File: src/rtl/mc_pkg.sv
// Shared encodings for the multi-cycle RV32I main controller: FSM states,
// opcodes, instruction classes, immediate-select one-hots and datapath select codes.
package mc_pkg;

   typedef enum logic [2:0] {
      ST_IDLE   = 3'd0,
      ST_FETCH  = 3'd1,
      ST_DECODE = 3'd2,
      ST_EXEC   = 3'd3,
      ST_MEM    = 3'd4,
      ST_WB     = 3'd5,
      ST_TRAP   = 3'd6
   } state_e;

   typedef enum logic [3:0] {
      CL_R,
      CL_OPIMM,
      CL_LOAD,
      CL_STORE,
      CL_LUI,
      CL_AUIPC,
      CL_BRANCH,
      CL_JAL,
      CL_JALR,
      CL_ILL
   } iclass_e;

   localparam logic [6:0] OP_R      = 7'b0110011;
   localparam logic [6:0] OP_OPIMM  = 7'b0010011;
   localparam logic [6:0] OP_LOAD   = 7'b0000011;
   localparam logic [6:0] OP_STORE  = 7'b0100011;
   localparam logic [6:0] OP_LUI    = 7'b0110111;
   localparam logic [6:0] OP_AUIPC  = 7'b0010111;
   localparam logic [6:0] OP_BRANCH = 7'b1100011;
   localparam logic [6:0] OP_JAL    = 7'b1101111;
   localparam logic [6:0] OP_JALR   = 7'b1100111;

   // One-hot encoding shared with the immediate-extension unit.
   localparam logic [5:0] EXT_NONE = 6'b000000;
   localparam logic [5:0] EXT_I    = 6'b010000;
   localparam logic [5:0] EXT_S    = 6'b001000;
   localparam logic [5:0] EXT_B    = 6'b000100;
   localparam logic [5:0] EXT_U    = 6'b000010;
   localparam logic [5:0] EXT_J    = 6'b000001;

   localparam logic [1:0] ALU_ADD   = 2'b00;
   localparam logic [1:0] ALU_SUB   = 2'b01;
   localparam logic [1:0] ALU_FUNCT = 2'b10;
   localparam logic [1:0] ALU_PASSB = 2'b11;

   localparam logic [1:0] WD_ALU = 2'b00;
   localparam logic [1:0] WD_MDR = 2'b01;
   localparam logic [1:0] WD_PC  = 2'b10;

endpackage

File: src/rtl/mc_opdec.sv
// Combinational opcode decoder: maps the IR opcode field to an instruction
// class, the immediate-extension one-hot select and a legality flag.
module mc_opdec
   import mc_pkg::*;
(
   input  logic [6:0] op,
   output iclass_e    cls,
   output logic [5:0] ext_op,
   output logic       legal
);

   always_comb begin
      cls    = CL_ILL;
      ext_op = EXT_NONE;
      legal  = 1'b1;
      case (op)
         OP_R:      begin cls = CL_R;      ext_op = EXT_NONE; end
         OP_OPIMM:  begin cls = CL_OPIMM;  ext_op = EXT_I;    end
         OP_LOAD:   begin cls = CL_LOAD;   ext_op = EXT_I;    end
         OP_STORE:  begin cls = CL_STORE;  ext_op = EXT_S;    end
         OP_LUI:    begin cls = CL_LUI;    ext_op = EXT_U;    end
         OP_AUIPC:  begin cls = CL_AUIPC;  ext_op = EXT_U;    end
         OP_BRANCH: begin cls = CL_BRANCH; ext_op = EXT_B;    end
         OP_JAL:    begin cls = CL_JAL;    ext_op = EXT_J;    end
         OP_JALR:   begin cls = CL_JALR;   ext_op = EXT_I;    end
         default:   legal = 1'b0;
      endcase
   end

endmodule

File: src/rtl/mc_ctrl.sv
// Multi-cycle main controller: sequences FETCH/DECODE/EXEC/MEM/WB over a shared
// ALU and one handshaked memory port. Only the state is registered.
module mc_ctrl
   import mc_pkg::*;
(
   input  logic       clk,
   input  logic       rstn,
   input  logic [6:0] Op,
   input  logic       br_cond,
   input  logic       mem_ack,
   output logic       mem_req,
   output logic       mem_we,
   output logic       IorD,
   output logic       IRWrite,
   output logic       PCWrite,
   output logic       PCSrc,
   output logic       ALUSrcA,
   output logic       ALUSrcB,
   output logic [1:0] ALUOp,
   output logic       aluout_we,
   output logic       RegWrite,
   output logic [1:0] WDSel,
   output logic [5:0] EXTOp,
   output logic       illegal,
   output logic [2:0] state
);

   state_e     state_q, state_d;
   iclass_e    cls;
   logic [5:0] dec_ext;
   logic       dec_legal;

   mc_opdec u_opdec (
      .op     (Op),
      .cls    (cls),
      .ext_op (dec_ext),
      .legal  (dec_legal)
   );

   always_ff @(posedge clk or negedge rstn) begin
      if (!rstn) state_q <= ST_IDLE;
      else       state_q <= state_d;
   end

   assign state = state_q;

   always_comb begin
      state_d   = state_q;
      mem_req   = 1'b0;
      mem_we    = 1'b0;
      IorD      = 1'b0;
      IRWrite   = 1'b0;
      PCWrite   = 1'b0;
      PCSrc     = 1'b0;
      ALUSrcA   = 1'b0;
      ALUSrcB   = 1'b0;
      ALUOp     = ALU_ADD;
      aluout_we = 1'b0;
      RegWrite  = 1'b0;
      WDSel     = WD_ALU;
      EXTOp     = EXT_NONE;
      illegal   = 1'b0;

      case (state_q)
         ST_IDLE: state_d = ST_FETCH;

         ST_FETCH: begin
            mem_req = 1'b1;
            if (mem_ack) begin
               IRWrite = 1'b1;
               PCWrite = 1'b1;
               state_d = ST_DECODE;
            end
         end

         // ALUOut gets OldPC+imm here so AUIPC and branch/jump targets are ready.
         ST_DECODE: begin
            EXTOp     = dec_ext;
            ALUSrcA   = 1'b1;
            ALUSrcB   = 1'b1;
            aluout_we = 1'b1;
            state_d   = dec_legal ? ST_EXEC : ST_TRAP;
         end

         ST_EXEC: begin
            EXTOp   = dec_ext;
            state_d = ST_WB;
            case (cls)
               CL_R: begin
                  ALUOp     = ALU_FUNCT;
                  aluout_we = 1'b1;
               end
               CL_OPIMM: begin
                  ALUSrcB   = 1'b1;
                  ALUOp     = ALU_FUNCT;
                  aluout_we = 1'b1;
               end
               CL_LOAD, CL_STORE: begin
                  ALUSrcB   = 1'b1;
                  aluout_we = 1'b1;
                  state_d   = ST_MEM;
               end
               CL_LUI: begin
                  ALUSrcB   = 1'b1;
                  ALUOp     = ALU_PASSB;
                  aluout_we = 1'b1;
               end
               // ALUOut keeps the branch target computed in DECODE.
               CL_BRANCH: begin
                  ALUOp   = ALU_SUB;
                  PCWrite = br_cond;
                  PCSrc   = br_cond;
                  state_d = ST_FETCH;
               end
               CL_JALR: begin
                  ALUSrcB   = 1'b1;
                  aluout_we = 1'b1;
               end
               default: ;
            endcase
         end

         ST_MEM: begin
            EXTOp   = dec_ext;
            mem_req = 1'b1;
            IorD    = 1'b1;
            mem_we  = (cls == CL_STORE);
            if (mem_ack) state_d = (cls == CL_STORE) ? ST_FETCH : ST_WB;
         end

         ST_WB: begin
            EXTOp    = dec_ext;
            RegWrite = 1'b1;
            state_d  = ST_FETCH;
            case (cls)
               CL_LOAD: WDSel = WD_MDR;
               CL_JAL, CL_JALR: begin
                  WDSel   = WD_PC;
                  PCWrite = 1'b1;
                  PCSrc   = 1'b1;
               end
               default: WDSel = WD_ALU;
            endcase
         end

         ST_TRAP: illegal = 1'b1;

         default: state_d = ST_IDLE;
      endcase
   end

endmodule

File: config.mk
export PLATFORM = ihp-sg13g2
export DESIGN_NAME = mc_ctrl
export DESIGN_NICKNAME = d
export VERILOG_FILES = /design/src/rtl/mc_pkg.sv /design/src/rtl/mc_opdec.sv /design/src/rtl/mc_ctrl.sv
export SDC_FILE = /design/constraint.sdc
export NUM_CORES = 1
export LEC_CHECK = 0
export BUFFER_PORTS_ARGS = -buffer_cell sg13g2_buf_2
export CORE_AREA = 35 35 98 101
export DETAILED_ROUTE_END_ITERATION = 10
export DIE_AREA = 0 0 133 136
export PLACE_DENSITY_LB_ADDON = 0.15
export SLEW_MARGIN = 25
export SYNTH_ARGS = -nofsm -noshare
export SYNTH_HDL_FRONTEND = slang
export SYNTH_SLANG_ARGS = --single-unit
File: constraint.sdc
create_clock -name clk -period 0.99 [get_ports clk]
set_input_delay 0.1485 -clock clk [delete_from_list [all_inputs] [get_ports clk]]
set_output_delay 0.1485 -clock clk [all_outputs]
set_load 0.02 [all_outputs]
==> summary by stage, run 1 <==
Final layout
The area of the multi-input gates is 753 um2. The register with the most flip-flops in the layout has 3 of them. At the end of the flow the core is filled with cells to 0.457.

The number of nets in the layout is 170. From synthesis to final layout, the design area changed by 79.7%. Counting the fill cells in the layout gives 270. 0 antenna diodes ended up in the layout. The count of cells in the finished layout, fillers not included, comes to about 160.

The sequential cells in the finished layout cover a total of 152 um2. The fraction of final layout cells sized beyond drive strength 1 is 0.437.

Drt
After detailed routing, the number of remaining DRC violations is 0. The starting DRC count in detailed routing is 36. The via count of the routed design is 792. The final wirelength is between 3000 and 4000 um. The detail route stage leaves a number of antenna-violating nets equal to 0. The first detailed-routing pass took 4 iterations. After detailed routing, the average wire length per cell comes to 25.1 um.

Dividing the detail-routed via count by the number of cells gives 5.01.

CTS
The total clock buffers created by CTS is 3. The clock tree from TritonCTS is done. The clock latency on the worst-skew pair is 130 ps. The clock drives 3 sinks.

The clock tree root buffer cell is sg13g2_buf_2. In this run the number of H-tree levels came out at 1. After clock tree synthesis, the clock-pin slew on the worst setup and hold paths is 30 ps. The maximum buffer depth of the clock tree is 2.

Die
The floorplan step defined a die boundary enclosing ~18000 um2. During I/O placement, the number of pins put on the boundary was 35. The region available for standard cell placement spans 3800 um2. The initial core utilization is 0.254. The floorplan has 16 rows. The flow inserted 0 tap cells. The horizontal die dimension is 133 um. The height of the chip is 136 um.

Pwr
The logic gate share of total power is 0.688. The share of total power in sequential cells is 0.232. The maximum resistive drop on vdd is 0.00261 V. For this design the static power due to leakage is 135 nW. The design draws 1.23 mW. The internal power of the cells totals 688 uW. Of the total power, the clock network draws 0.080. The switching fraction of total power is 0.442.

The power density relative to cell area is 709 nW/um2. Summed over all nets, the switching power comes to 544 uW.

Placed design
The congestion estimate from routability-driven global placement came to 0.475. Counting tap cells, the placed design contains a total of 141 instances. The pre-CTS worst setup slack is -48.3 ps. The number of port buffers is 33. The wire-length estimate of the detail-placed layout is 3300 um.

STA
The normalized max-slew margin is 0.934. The max-fanout violation count is 0. The total setup violations reported at the end of the flow is 4. The minimum setup slack in the final design is -63.8 ps. The number of hold-slack violations in the final timing report is 0. The final clock period utilization by the worst path is 1.06. For the pin with the worst max-slew slack, the measured transition is 166 ps. The maximum operating frequency is between 900 and 1000 MHz.

The final clock skew is 2.60 ps. Setup repair after global routing could not meet its margin everywhere. The worst hold margin is 202 ps. Subtracting the final worst setup slack from the clock period gives 1050 ps. The number of pins exceeding their max-slew limit in the final report was 0.

Synth
The most used flip-flop cell after synthesis is sg13g2_dfrbpq_1. For this run, the number of Yosys warnings is 1. For this run, the register share of the synthesized area comes to 0.152.

Synthesis instantiated 30 different standard cells from the library. The synthesized netlist cell count is 88. In this run the mean area of a mapped cell was around 11 um2.

The synthesized netlist occupies a cell area of 967 um2. The register bit count reported by yosys is 3. Counting every net in the synthesized netlist gives a little under 100.

Setup path
In this design, the stage delay of the slowest critical-path cell is ~190 ps. On the critical path the largest part of the delay comes from simple AND/OR/NAND/NOR gates. The worst setup path is captured at an output port. The worst-path cell with the longest stage delay is sg13g2_dfrbpq_2.

The count of buffering cells on the critical path with inverters included is 1. The type of the worst setup path is register to output port. Walking the worst path, the cells encountered are nand2b_2, nor3_2, a21oi_2, o21ai_1, buf_2. The worst setup path is launched from a register. Along the worst path, the maximum fanout reaches 4. For the worst setup path, the data arrival time is 910 ps.

The required arrival time at the worst endpoint is 840 ps.

Global routing
The via count of the first global-routing pass is 817. The maximum number of pins on one net before global-route repair is 9. The overall global routing resource usage is 0.0279.

The total overflow reported by the global router is 0. The number of antenna violations at the first check in global routing came to 0. The wire length of the first global-routing pass is 5550 um.

Run
The number of maximum-capacitance violations is 0.

Status
The flow ran to the end, but the final reports show violations. The checks that failed: negative setup slack.

Worst hold path
The type of the worst min-delay path is input port to asynchronous set/reset pin.
worst paths after layout:
check                                startpoint                    to  slack (ps)  cells after the start
min in group clk                        mem_ack  state[0]$_DFFE_PN0P_         270                      3
min                                        rstn  state[0]$_DFFE_PN0P_         200                      1
min reg2reg                state[2]$_DFFE_PN0P_  state[0]$_DFFE_PN0P_         440                      2
max                        state[2]$_DFFE_PN0P_               PCWrite         -60                      5
max reg2reg                state[2]$_DFFE_PN0P_  state[1]$_DFFE_PN0P_         170                      6
max in group asynchronous                  rstn  state[1]$_DFFE_PN0P_         760                      1
synth_stat cells (2+ instances only):
| master | instances | area share |
|---|---|---|
| sg13g2_a21oi_1 | 8 | 0.075 |
| sg13g2_dfrbpq_1 | 3 | 0.15 |
| sg13g2_buf_4 | 2 | 0.030 |
| sg13g2_a22oi_1 | 2 | 0.022 |
| sg13g2_nand3b_1 | 3 | 0.039 |
| sg13g2_nand4_1 | 2 | 0.023 |
| sg13g2_inv_1 | 9 | 0.051 |
| sg13g2_nor2b_2 | 2 | 0.026 |
| sg13g2_nor2_1 | 11 | 0.083 |
| sg13g2_nor3_1 | 6 | 0.056 |
| sg13g2_o21ai_1 | 9 | 0.084 |
| sg13g2_nor4_1 | 4 | 0.045 |
| sg13g2_nand2_1 | 7 | 0.053 |
| sg13g2_and2_1 | 2 | 0.019 |
| sg13g2_or2_1 | 2 | 0.019 |
| sg13g2_nand2b_1 | 2 | 0.019 |
power by group through the flow:
| stage | combinational [mW] | clock [mW] | sequential (mW) |
|---|---|---|---|
| 3_5_place_dp | 0.667 | 0 | 0.278 |
| 6_report | 0.848 | 0.0987 | 0.286 |
| 4_1_cts | 0.745 | 0.0991 | 0.285 |
| 2_1_floorplan | 0.362 | 0 | 0.306 |
| 3_3_place_gp | 0.666 | 0 | 0.278 |
| 5_1_grt | 0.936 | 0.106 | 0.293 |
metrics by stage:
step / area, um2 / TNS [ps]
after detailed placement: 1370 / -93.0
after floorplan: 978 / 0
final: 1740 / -141
after global routing: 1740 / -650
after global placement: 1370 / -71.2
after CTS: 1500 / -248
placed cells by master (no fill, tap or decap), types with 3 or more instances in the layout:
cell             instances
sg13g2_dfrbpq_2          3
sg13g2_nor2_1            9
sg13g2_nand3b_1          3
sg13g2_a21oi_1           7
sg13g2_buf_2            37
sg13g2_nand2_1           7
sg13g2_o21ai_1           9
sg13g2_buf_8             9
sg13g2_buf_1            26
sg13g2_nor3_2            5
sg13g2_inv_2             3
sg13g2_nor4_2            3
sg13g2_inv_1             7
sg13g2_nor2_2            3
layer usage:
layer | wire length (um) | vias up | global-route usage
Metal1 | - | 445 | -
Metal2 | 2590 | 343 | 0.0819
Metal3 | 1360 | 4 | 0.0354
Metal4 | 20 | 0 | 0
Metal5 | 0 | - | 0
cell families (layout without fill, tap and decap cells):
kind of cell | count (synthesis) | after routing | synth area share
AO/OA/AOI/OAI | 21 | 21 | 0.210
XOR/XNOR | 2 | 2 | 0.0300
buffers and inverters | 14 | 84 | 0.144
flip-flops | 3 | 3 | 0.152
other | 1 | 1 | 0.00751
AND/OR/NAND/NOR | 47 | 47 | 0.456
timing repair:
item                                    in CTS  in global routing
setup buffers                                6                  8
gates resized for setup                     11                 24
hold buffers                                 0                  0
endpoints found under the setup margin      11                 18
pin swaps                                    3                  7
area by class of cell:
class / instances / area share
tie cells: 1 / 0.00418
repair buffers: 71 / 0.425
clock inverters: 1 / 0.00313
multi-input cells: 70 / 0.433
clock buffers: 3 / 0.0157
flip-flops and latches: 3 / 0.0877
inverters: 9 / 0.0313
Power figures use the tool's default switching activity.
==> run 2: changes to the inputs <==
--- a/config.mk
+++ b/config.mk
@@ -10,6 +10,7 @@
 export DETAILED_ROUTE_END_ITERATION = 10
 export DIE_AREA = 0 0 133 136
 export PLACE_DENSITY_LB_ADDON = 0.15
+export SKIP_CTS_REPAIR_TIMING = 1
 export SLEW_MARGIN = 25
 export SYNTH_ARGS = -nofsm -noshare
 export SYNTH_HDL_FRONTEND = slang
==> constraint.sdc (replaced) <==
create_clock -name clk -period 1.3 [get_ports clk]
set_input_delay 0.195 -clock clk [delete_from_list [all_inputs] [get_ports clk]]
set_output_delay 0.195 -clock clk [all_outputs]
set_load 0.02 [all_outputs]
==> run 2 against run 1 <==
  * The flow now finishes without violations
  * Hold slack gained 44 ps
  * Sequential share of layout area grew 2.5 points
  * Utilization shrank 11 points
  * Design area shrank 25%
  * Clock skew is essentially flat
  * Die area is the same
  * Critical endpoint unchanged
  * Largest power group unchanged
==> summary by stage, run 2 (synthesis gave the netlist of run 1 again) <==
Global routing
The maximum number of pins on one net before global-route repair is 9 (unchanged). The total overflow reported by the global router is 0 (unchanged). The via count of the first global-routing pass is 691 (-15%).

The number of antenna violations at the first check in global routing is 0 (unchanged). The wire length of the first global-routing pass is 4920 um (-11%). The overall global routing resource usage is 0.0252 (-0.00266).

Setup path
The required arrival time at the worst endpoint came to 1110 ps (+270 ps). The count of buffering cells on the critical path with inverters included is 3 (+2). The depth of the worst register-to-register path is 6 (unchanged). The critical path in this run is classified as register to output port. The maximum fanout along the worst path was 5 (+1). Grouping stages by cell kind, the critical path spends the most delay in buffers and inverters. The cell count along the critical path is 6 (+1).

STA classifies the critical path startpoint as a register. Traced cell by cell, the critical path runs through buf_1, inv_1, nand2_1, or2_1, o21ai_1, buf_2. The arrival time of the worst setup path was 980 ps (+70 ps). The worst-path cell with the longest stage delay is sg13g2_dfrbpq_1. The delay of the slowest cell on the worst path was 200 ps (about the same). The nature of the critical path endpoint is an output port.

CTS
The CTS sink count is 3 (unchanged). The level count of the clock H-tree is 1 (unchanged). The clock tree root buffer cell is sg13g2_buf_2. The total clock buffers created by CTS is 3 (unchanged).

The maximum buffer depth of the clock tree was 2 (unchanged). TritonCTS built the clock tree. The clock transition at the registers of the reported paths is 30 ps (about the same). The clock latency on the worst-skew pair is 130 ps (about the same).

STA
The max-fanout violation count came to 0 (unchanged). The final clock period utilization by the worst path is 0.906. The post-route setup TNS is 0 ps (+141 ps). The total setup violations reported at the end of the flow was 0 (-4). The clock period could shrink to between 1000 and 1500 ps. The minimum setup slack in the final design is 122 ps (+186 ps). The final clock skew is 2.80 ps (+0.200 ps).

Derived from the worst setup path, the maximum achievable clock frequency is about 850 MHz. The normalized max-slew margin was 0.919 (-0.0153). Setup repair after global routing left no endpoint under its margin. The number of hold-slack violations in the final timing report was 0 (unchanged). The slew at the pin with the worst max-slew slack is 204 ps (+38.4 ps). The number of pins exceeding their max-slew limit in the final report is 0 (unchanged).

Die
The height of the chip is 136 um (unchanged). The die outline area is 18100 um2 (unchanged). The initial core utilization came to 0.254 (unchanged). The total core area came to 3800 um2 (unchanged).

The I/O pin count was 35 (unchanged). The placement row count was 16 (unchanged). The number of tap instances is 0 (unchanged). The horizontal die dimension was 133 um (unchanged).

Final layout
The fraction of final layout cells sized beyond drive strength 1 is 0.349 (-0.0879). The number of nets in the layout came to 141 (-17%). The share of the core filled with cells came to 0.344 (-0.114).

The number of fillers in the final layout was 291 (+7.8%). Leaving out fill and tap cells, the most frequent cells in the layout are 38 x sg13g2_buf_2, 11 x sg13g2_nor2_1, 10 x sg13g2_inv_1. The antenna cell count is 0 (unchanged).

The commonest non-fill, non-tap cell in the layout is sg13g2_buf_2. The flip-flop count of the largest register after layout is 3 (unchanged). The layout overhead on the synthesized area is 35.1%. The final standard cell count with taps included and fillers excluded is 129 (-18%).

Drt
The detailed-router iteration count before antenna repair is 4 (unchanged). The residual DRC count is 0 (unchanged). The remaining antenna violation count is 0 (unchanged).

The final wirelength came to 3520 um (-11%). The starting DRC count in detailed routing is 54 (+50%). The number of vias per cell is 5.33 (+6.4%).

The average detailed-routed wire length per instance is 27.3 um (+8.7%). The via count of the routed design came to 688 (-13%).

Placed design
The number of cells in the design after placement is 122 (-13%). The pre-CTS worst setup slack is 150 ps (+198 ps). The final HPWL from detailed placement was 3060 um (-7.3%). The number of port buffers was 33 (unchanged). The placer's final routability congestion estimate is 0.471 (-0.84%).

Run
The number of maximum-capacitance violations is 0 (unchanged).

Worst hold path
The min-delay analysis places its worst path in the category input port to asynchronous set/reset pin.

Pwr
The leakage power of the design came to 155 nW (+15%). The maximum resistive drop on vdd is 0.00188 V (-28%). The power density relative to cell area is 621 nW/um2 (-12%).

Status
The flow ran to the end, and the final reports show no timing, DRC or antenna violations.
-- run 2: cell types whose count changed in the layout (fill, tap and decap cells not counted), sizes merged --
| cell | before | now |
|---|---|---|
| buf | 74 | 45 |
-- run 2: final timing paths --
check                                startpoint                    to  slack [ps]
max                        state[1]$_DFFE_PN0P_               PCWrite         120
min                                        rstn  state[0]$_DFFE_PN0P_         250
min reg2reg                state[2]$_DFFE_PN0P_  state[0]$_DFFE_PN0P_         390
min in group clk                        mem_ack  state[0]$_DFFE_PN0P_         330
max reg2reg                state[1]$_DFFE_PN0P_  state[0]$_DFFE_PN0P_         360
max in group asynchronous                  rstn  state[1]$_DFFE_PN0P_        1030
-- run 2: final cells by class --
class	instances	area, um2	share of cell area
flip-flops and latches	3	147	0.112
repair buffers	42	392	0.300
tie cells	1	7.26	0.00556
clock buffers	3	27.2	0.0208
multi-input cells	70	679	0.519
clock inverters	1	5.44	0.00417
inverters	9	49.0	0.0375
-- run 2: power by group --
group	switching (mW)	total [mW]	internal [mW]
Clock	0.0279	0.0753	0.0472
Sequential	0.0332	0.214	0.180
Combinational	0.308	0.522	0.214
Total	0.369	0.811	0.442
-- run 2: layer usage --
layer   wire, um  vias up  GRT usage
Metal1         -      388          -
Metal2      2250      298     0.0730
Metal3      1270        2     0.0328
Metal4         1        0          0
Metal5         0        -          0
-- run 2: through the flow --
stage               power [mW]  hold slack, ps  cell area, um2
floorplan                0.491             292             967
global placement         0.676             381            1220
detailed placement       0.673             383            1220
CTS                      0.752             246            1260
global route             0.878             242            1310
finish                   0.811             247            1310
==> run 3: changes to the inputs <==
--- a/config.mk
+++ b/config.mk
@@ -9,7 +9,7 @@
 export CORE_AREA = 35 35 98 101
 export DETAILED_ROUTE_END_ITERATION = 10
 export DIE_AREA = 0 0 133 136
-export PLACE_DENSITY_LB_ADDON = 0.15
+export PLACE_DENSITY = 0.57
 export SKIP_CTS_REPAIR_TIMING = 1
 export SLEW_MARGIN = 25
 export SYNTH_ARGS = -nofsm -noshare
==> run 3 against run 2 <==
  * Worst setup slack lost 31 ps
  * Sequential share of layout area is 0.35 points higher
  * Hold slack got worse by 8.7 ps
  * Register-to-register slack gained 80 ps
  * Clock skew is 0.65 ps lower
  * Final cell count down 1.6%
  * Total power down 9.8%
  * Non-clock buffer count shrank 2
  * Routed wire length fell by 3.4%
  * Via count is 0.29% lower
  * Clock-buffer cell count unchanged
  * Utilization down 1.0 points
  * Largest cell class unchanged
==> summary by stage, run 3 (synthesis gave the netlist of run 1 again) <==
Setup path
The maximum fanout along the worst path was 6 (+1). The count of buffering cells on the critical path with inverters included was 2 (-1). The startpoint identified for the worst register-to-register timing path is state[1]$_DFFE_PN0P_.

The arrival time of the worst setup path is 1010 ps (+30 ps). The signal on the critical path passes through buf_2, nand3b_1, nor3_2, a21oi_1, o21ai_1, buf_2. By startpoint and endpoint, the worst setup path is classified as input port to output port.

In this run the worst setup path begins at Op[3]. STA classifies the critical path endpoint as an output port. The critical path's most frequent cell is sg13g2_buf_2. The worst setup path is launched from an input port. In this design, the largest share of critical-path delay is due to simple AND/OR/NAND/NOR gates. The depth of the worst register-to-register path is 4 (-2). The slack of the worst reg-to-reg path is 440 ps (+80 ps).

The delay of the slowest cell on the worst path was 260 ps (+60 ps). The worst-path cell with the longest stage delay is sg13g2_nand3b_1. The required arrival time at the worst endpoint is 1110 ps (about the same). The cell count along the critical path is 6 (unchanged).

Status
The run finished with clean final reports.

CTS
The maximum buffer depth of the clock tree was 2 (unchanged). The clock latency on the worst-skew pair is 140 ps (about the same). The clock tree root buffer cell is sg13g2_buf_2. The clock transition at the registers of the reported paths came to 30 ps (about the same). The total clock buffers created by CTS is 3 (unchanged). The level count of the clock H-tree is 1 (unchanged).

TritonCTS built the clock tree. The CTS sink count is 3 (unchanged).

Global routing
The total overflow reported by the global router is 0 (unchanged). The via count of the first global-routing pass is 684 (-1.0%). The overall global routing resource usage is 0.0240 (-0.00122). The maximum number of pins on one net before global-route repair was 9 (unchanged). The number of antenna violations at the first check in global routing is 0 (unchanged). The wire length of the first global-routing pass came to 4690 um (-4.7%).

STA
The number of pins exceeding their max-slew limit in the final report is 0 (unchanged). The final clock skew is 2.15 ps (-0.649 ps). The worst hold margin is 238 ps (-8.71 ps).

The final clock period utilization by the worst path is 0.930 (+0.0235). The normalized max-slew margin was 0.894 (-0.0244). The total setup violations reported at the end of the flow was 0 (unchanged). The post-route setup TNS is 0 ps (unchanged).

The slew at the pin with the worst max-slew slack is 265 ps (+61.1 ps). The minimum setup slack in the final design is 91.6 ps (-30.6 ps). Setup repair after global routing left no endpoint under its margin.

The max-fanout violation count was 0 (unchanged). The number of hold-slack violations in the final timing report is 0 (unchanged). The post-layout minimum cycle time was 1210 ps (+30.6 ps). The maximum operating frequency was 828 MHz (-2.5%).

Final layout
The area growth from synthesis to layout is 31.0%. The number of nets in the layout is 139 (-1.4%). The share of the core filled with cells came to 0.333 (-0.0105).

The commonest non-fill, non-tap cell in the layout is sg13g2_buf_2. The post-route standard cell area excluding fillers is 1270 um2 (-3.1%). The number of fillers in the final layout came to 292 (+0.34%).

The flip-flop count of the largest register after layout is 3 (unchanged). The area of the multi-input gates was 679 um2 (unchanged). The sequential cell area is 147 um2 (unchanged). The fraction of final layout cells sized beyond drive strength 1 is 0.331 (-0.0181). The final standard cell count with taps included and fillers excluded is 127 (-1.6%). The antenna cell count was 0 (unchanged). Leaving out fill and tap cells, the most frequent cells in the layout are 37 x sg13g2_buf_2, 11 x sg13g2_nor2_1, 10 x sg13g2_inv_1.

Worst hold path
The type of the worst min-delay path is input port to asynchronous set/reset pin.

Pwr
The logic gate share of total power came to 0.596 (-0.048). The leakage power of the design is 158 nW (+1.9%). The maximum resistive drop on vdd was 0.00125 V (-34%).

The switching fraction of total power is 0.473 (+0.0184). The portion of total power attributed to the clock network is 0.105 (+0.012). The net switching power is 346 uW (-6.2%). The share of total power in sequential cells was 0.298 (+0.035).

The overall power after layout is 732 uW (-9.8%). The cell-internal power came to 385 uW (-13%). The power density relative to cell area is 578 nW/um2 (-7.0%).

Die
The initial core utilization came to 0.254 (unchanged). The height of the chip is 136 um (unchanged). The horizontal die dimension is 133 um (unchanged). The I/O pin count came to 35 (unchanged). The placement row count was 16 (unchanged). The number of tap instances came to 0 (unchanged).

The die outline area is 18100 um2 (unchanged). The total core area is 3800 um2 (unchanged).

Placed design
The final HPWL from detailed placement came to 2980 um (-2.7%). The placer's final routability congestion estimate is 0.513 (+9.0%). The number of port buffers is 33 (unchanged).

The pre-CTS worst setup slack is 93.0 ps (-56.6 ps). The number of cells in the design after placement is 121 (-0.82%). The total placed instance area is 1210 um2 (-0.74%).

Drt
The remaining antenna violation count is 0 (unchanged). The final wirelength was 3410 um (-3.4%). The number of vias per cell was 5.40 (+1.3%). The starting DRC count in detailed routing is 43 (-20%). The via count of the routed design is 686 (-0.29%). The detailed-router iteration count before antenna repair came to 3 (-1). The residual DRC count is 0 (unchanged). The average detailed-routed wire length per instance was 26.8 um (-1.9%).

Run
The number of maximum-capacitance violations came to 0 (unchanged).
run 3: cell types whose count changed in the layout (fill, tap and decap cells not counted), sizes merged:
cell and delta:
buf -2
run 3: layout make-up:
type                    count  area share
tie cells                   1     0.00573
flip-flops and latches      3       0.116
clock inverters             1     0.00430
multi-input cells          70       0.536
clock buffers               3      0.0215
repair buffers             40       0.278
inverters                   9      0.0387
run 3: path summary, 6_finish.rpt:
kind / end
worst max register to register: state[2]$_DFFE_PN0P_
worst min register to register: state[0]$_DFFE_PN0P_
max in group asynchronous: state[1]$_DFFE_PN0P_
worst max-delay path: PCWrite
worst min-delay path: state[2]$_DFFE_PN0P_
min in group clk: state[0]$_DFFE_PN0P_
run 3: worst reg2reg max path, stage by stage (launching register included):
cell and delay (ps):
sg13g2_dfrbpq_1 270, sg13g2_xnor2_1 270, sg13g2_nor2_1 80, sg13g2_o21ai_1 50, sg13g2_o21ai_1 80
run 3: power groups by stage:
stage	Sequential, mW	Combinational [mW]	Clock, mW
global placement	0.219	0.435	0
CTS	0.218	0.435	0.0785
global route	0.224	0.484	0.0859
finish	0.218	0.436	0.0771
floorplan	0.228	0.263	0
detailed placement	0.219	0.433	0
run 3: per-layer routing:
metal | track usage | up-vias | wire length (um)
Metal1 | - | 380 | -
Metal2 | 0.0593 | 302 | 1910
Metal3 | 0.0391 | 4 | 1490
Metal4 | 0 | 0 | 3
Metal5 | 0 | - | 0
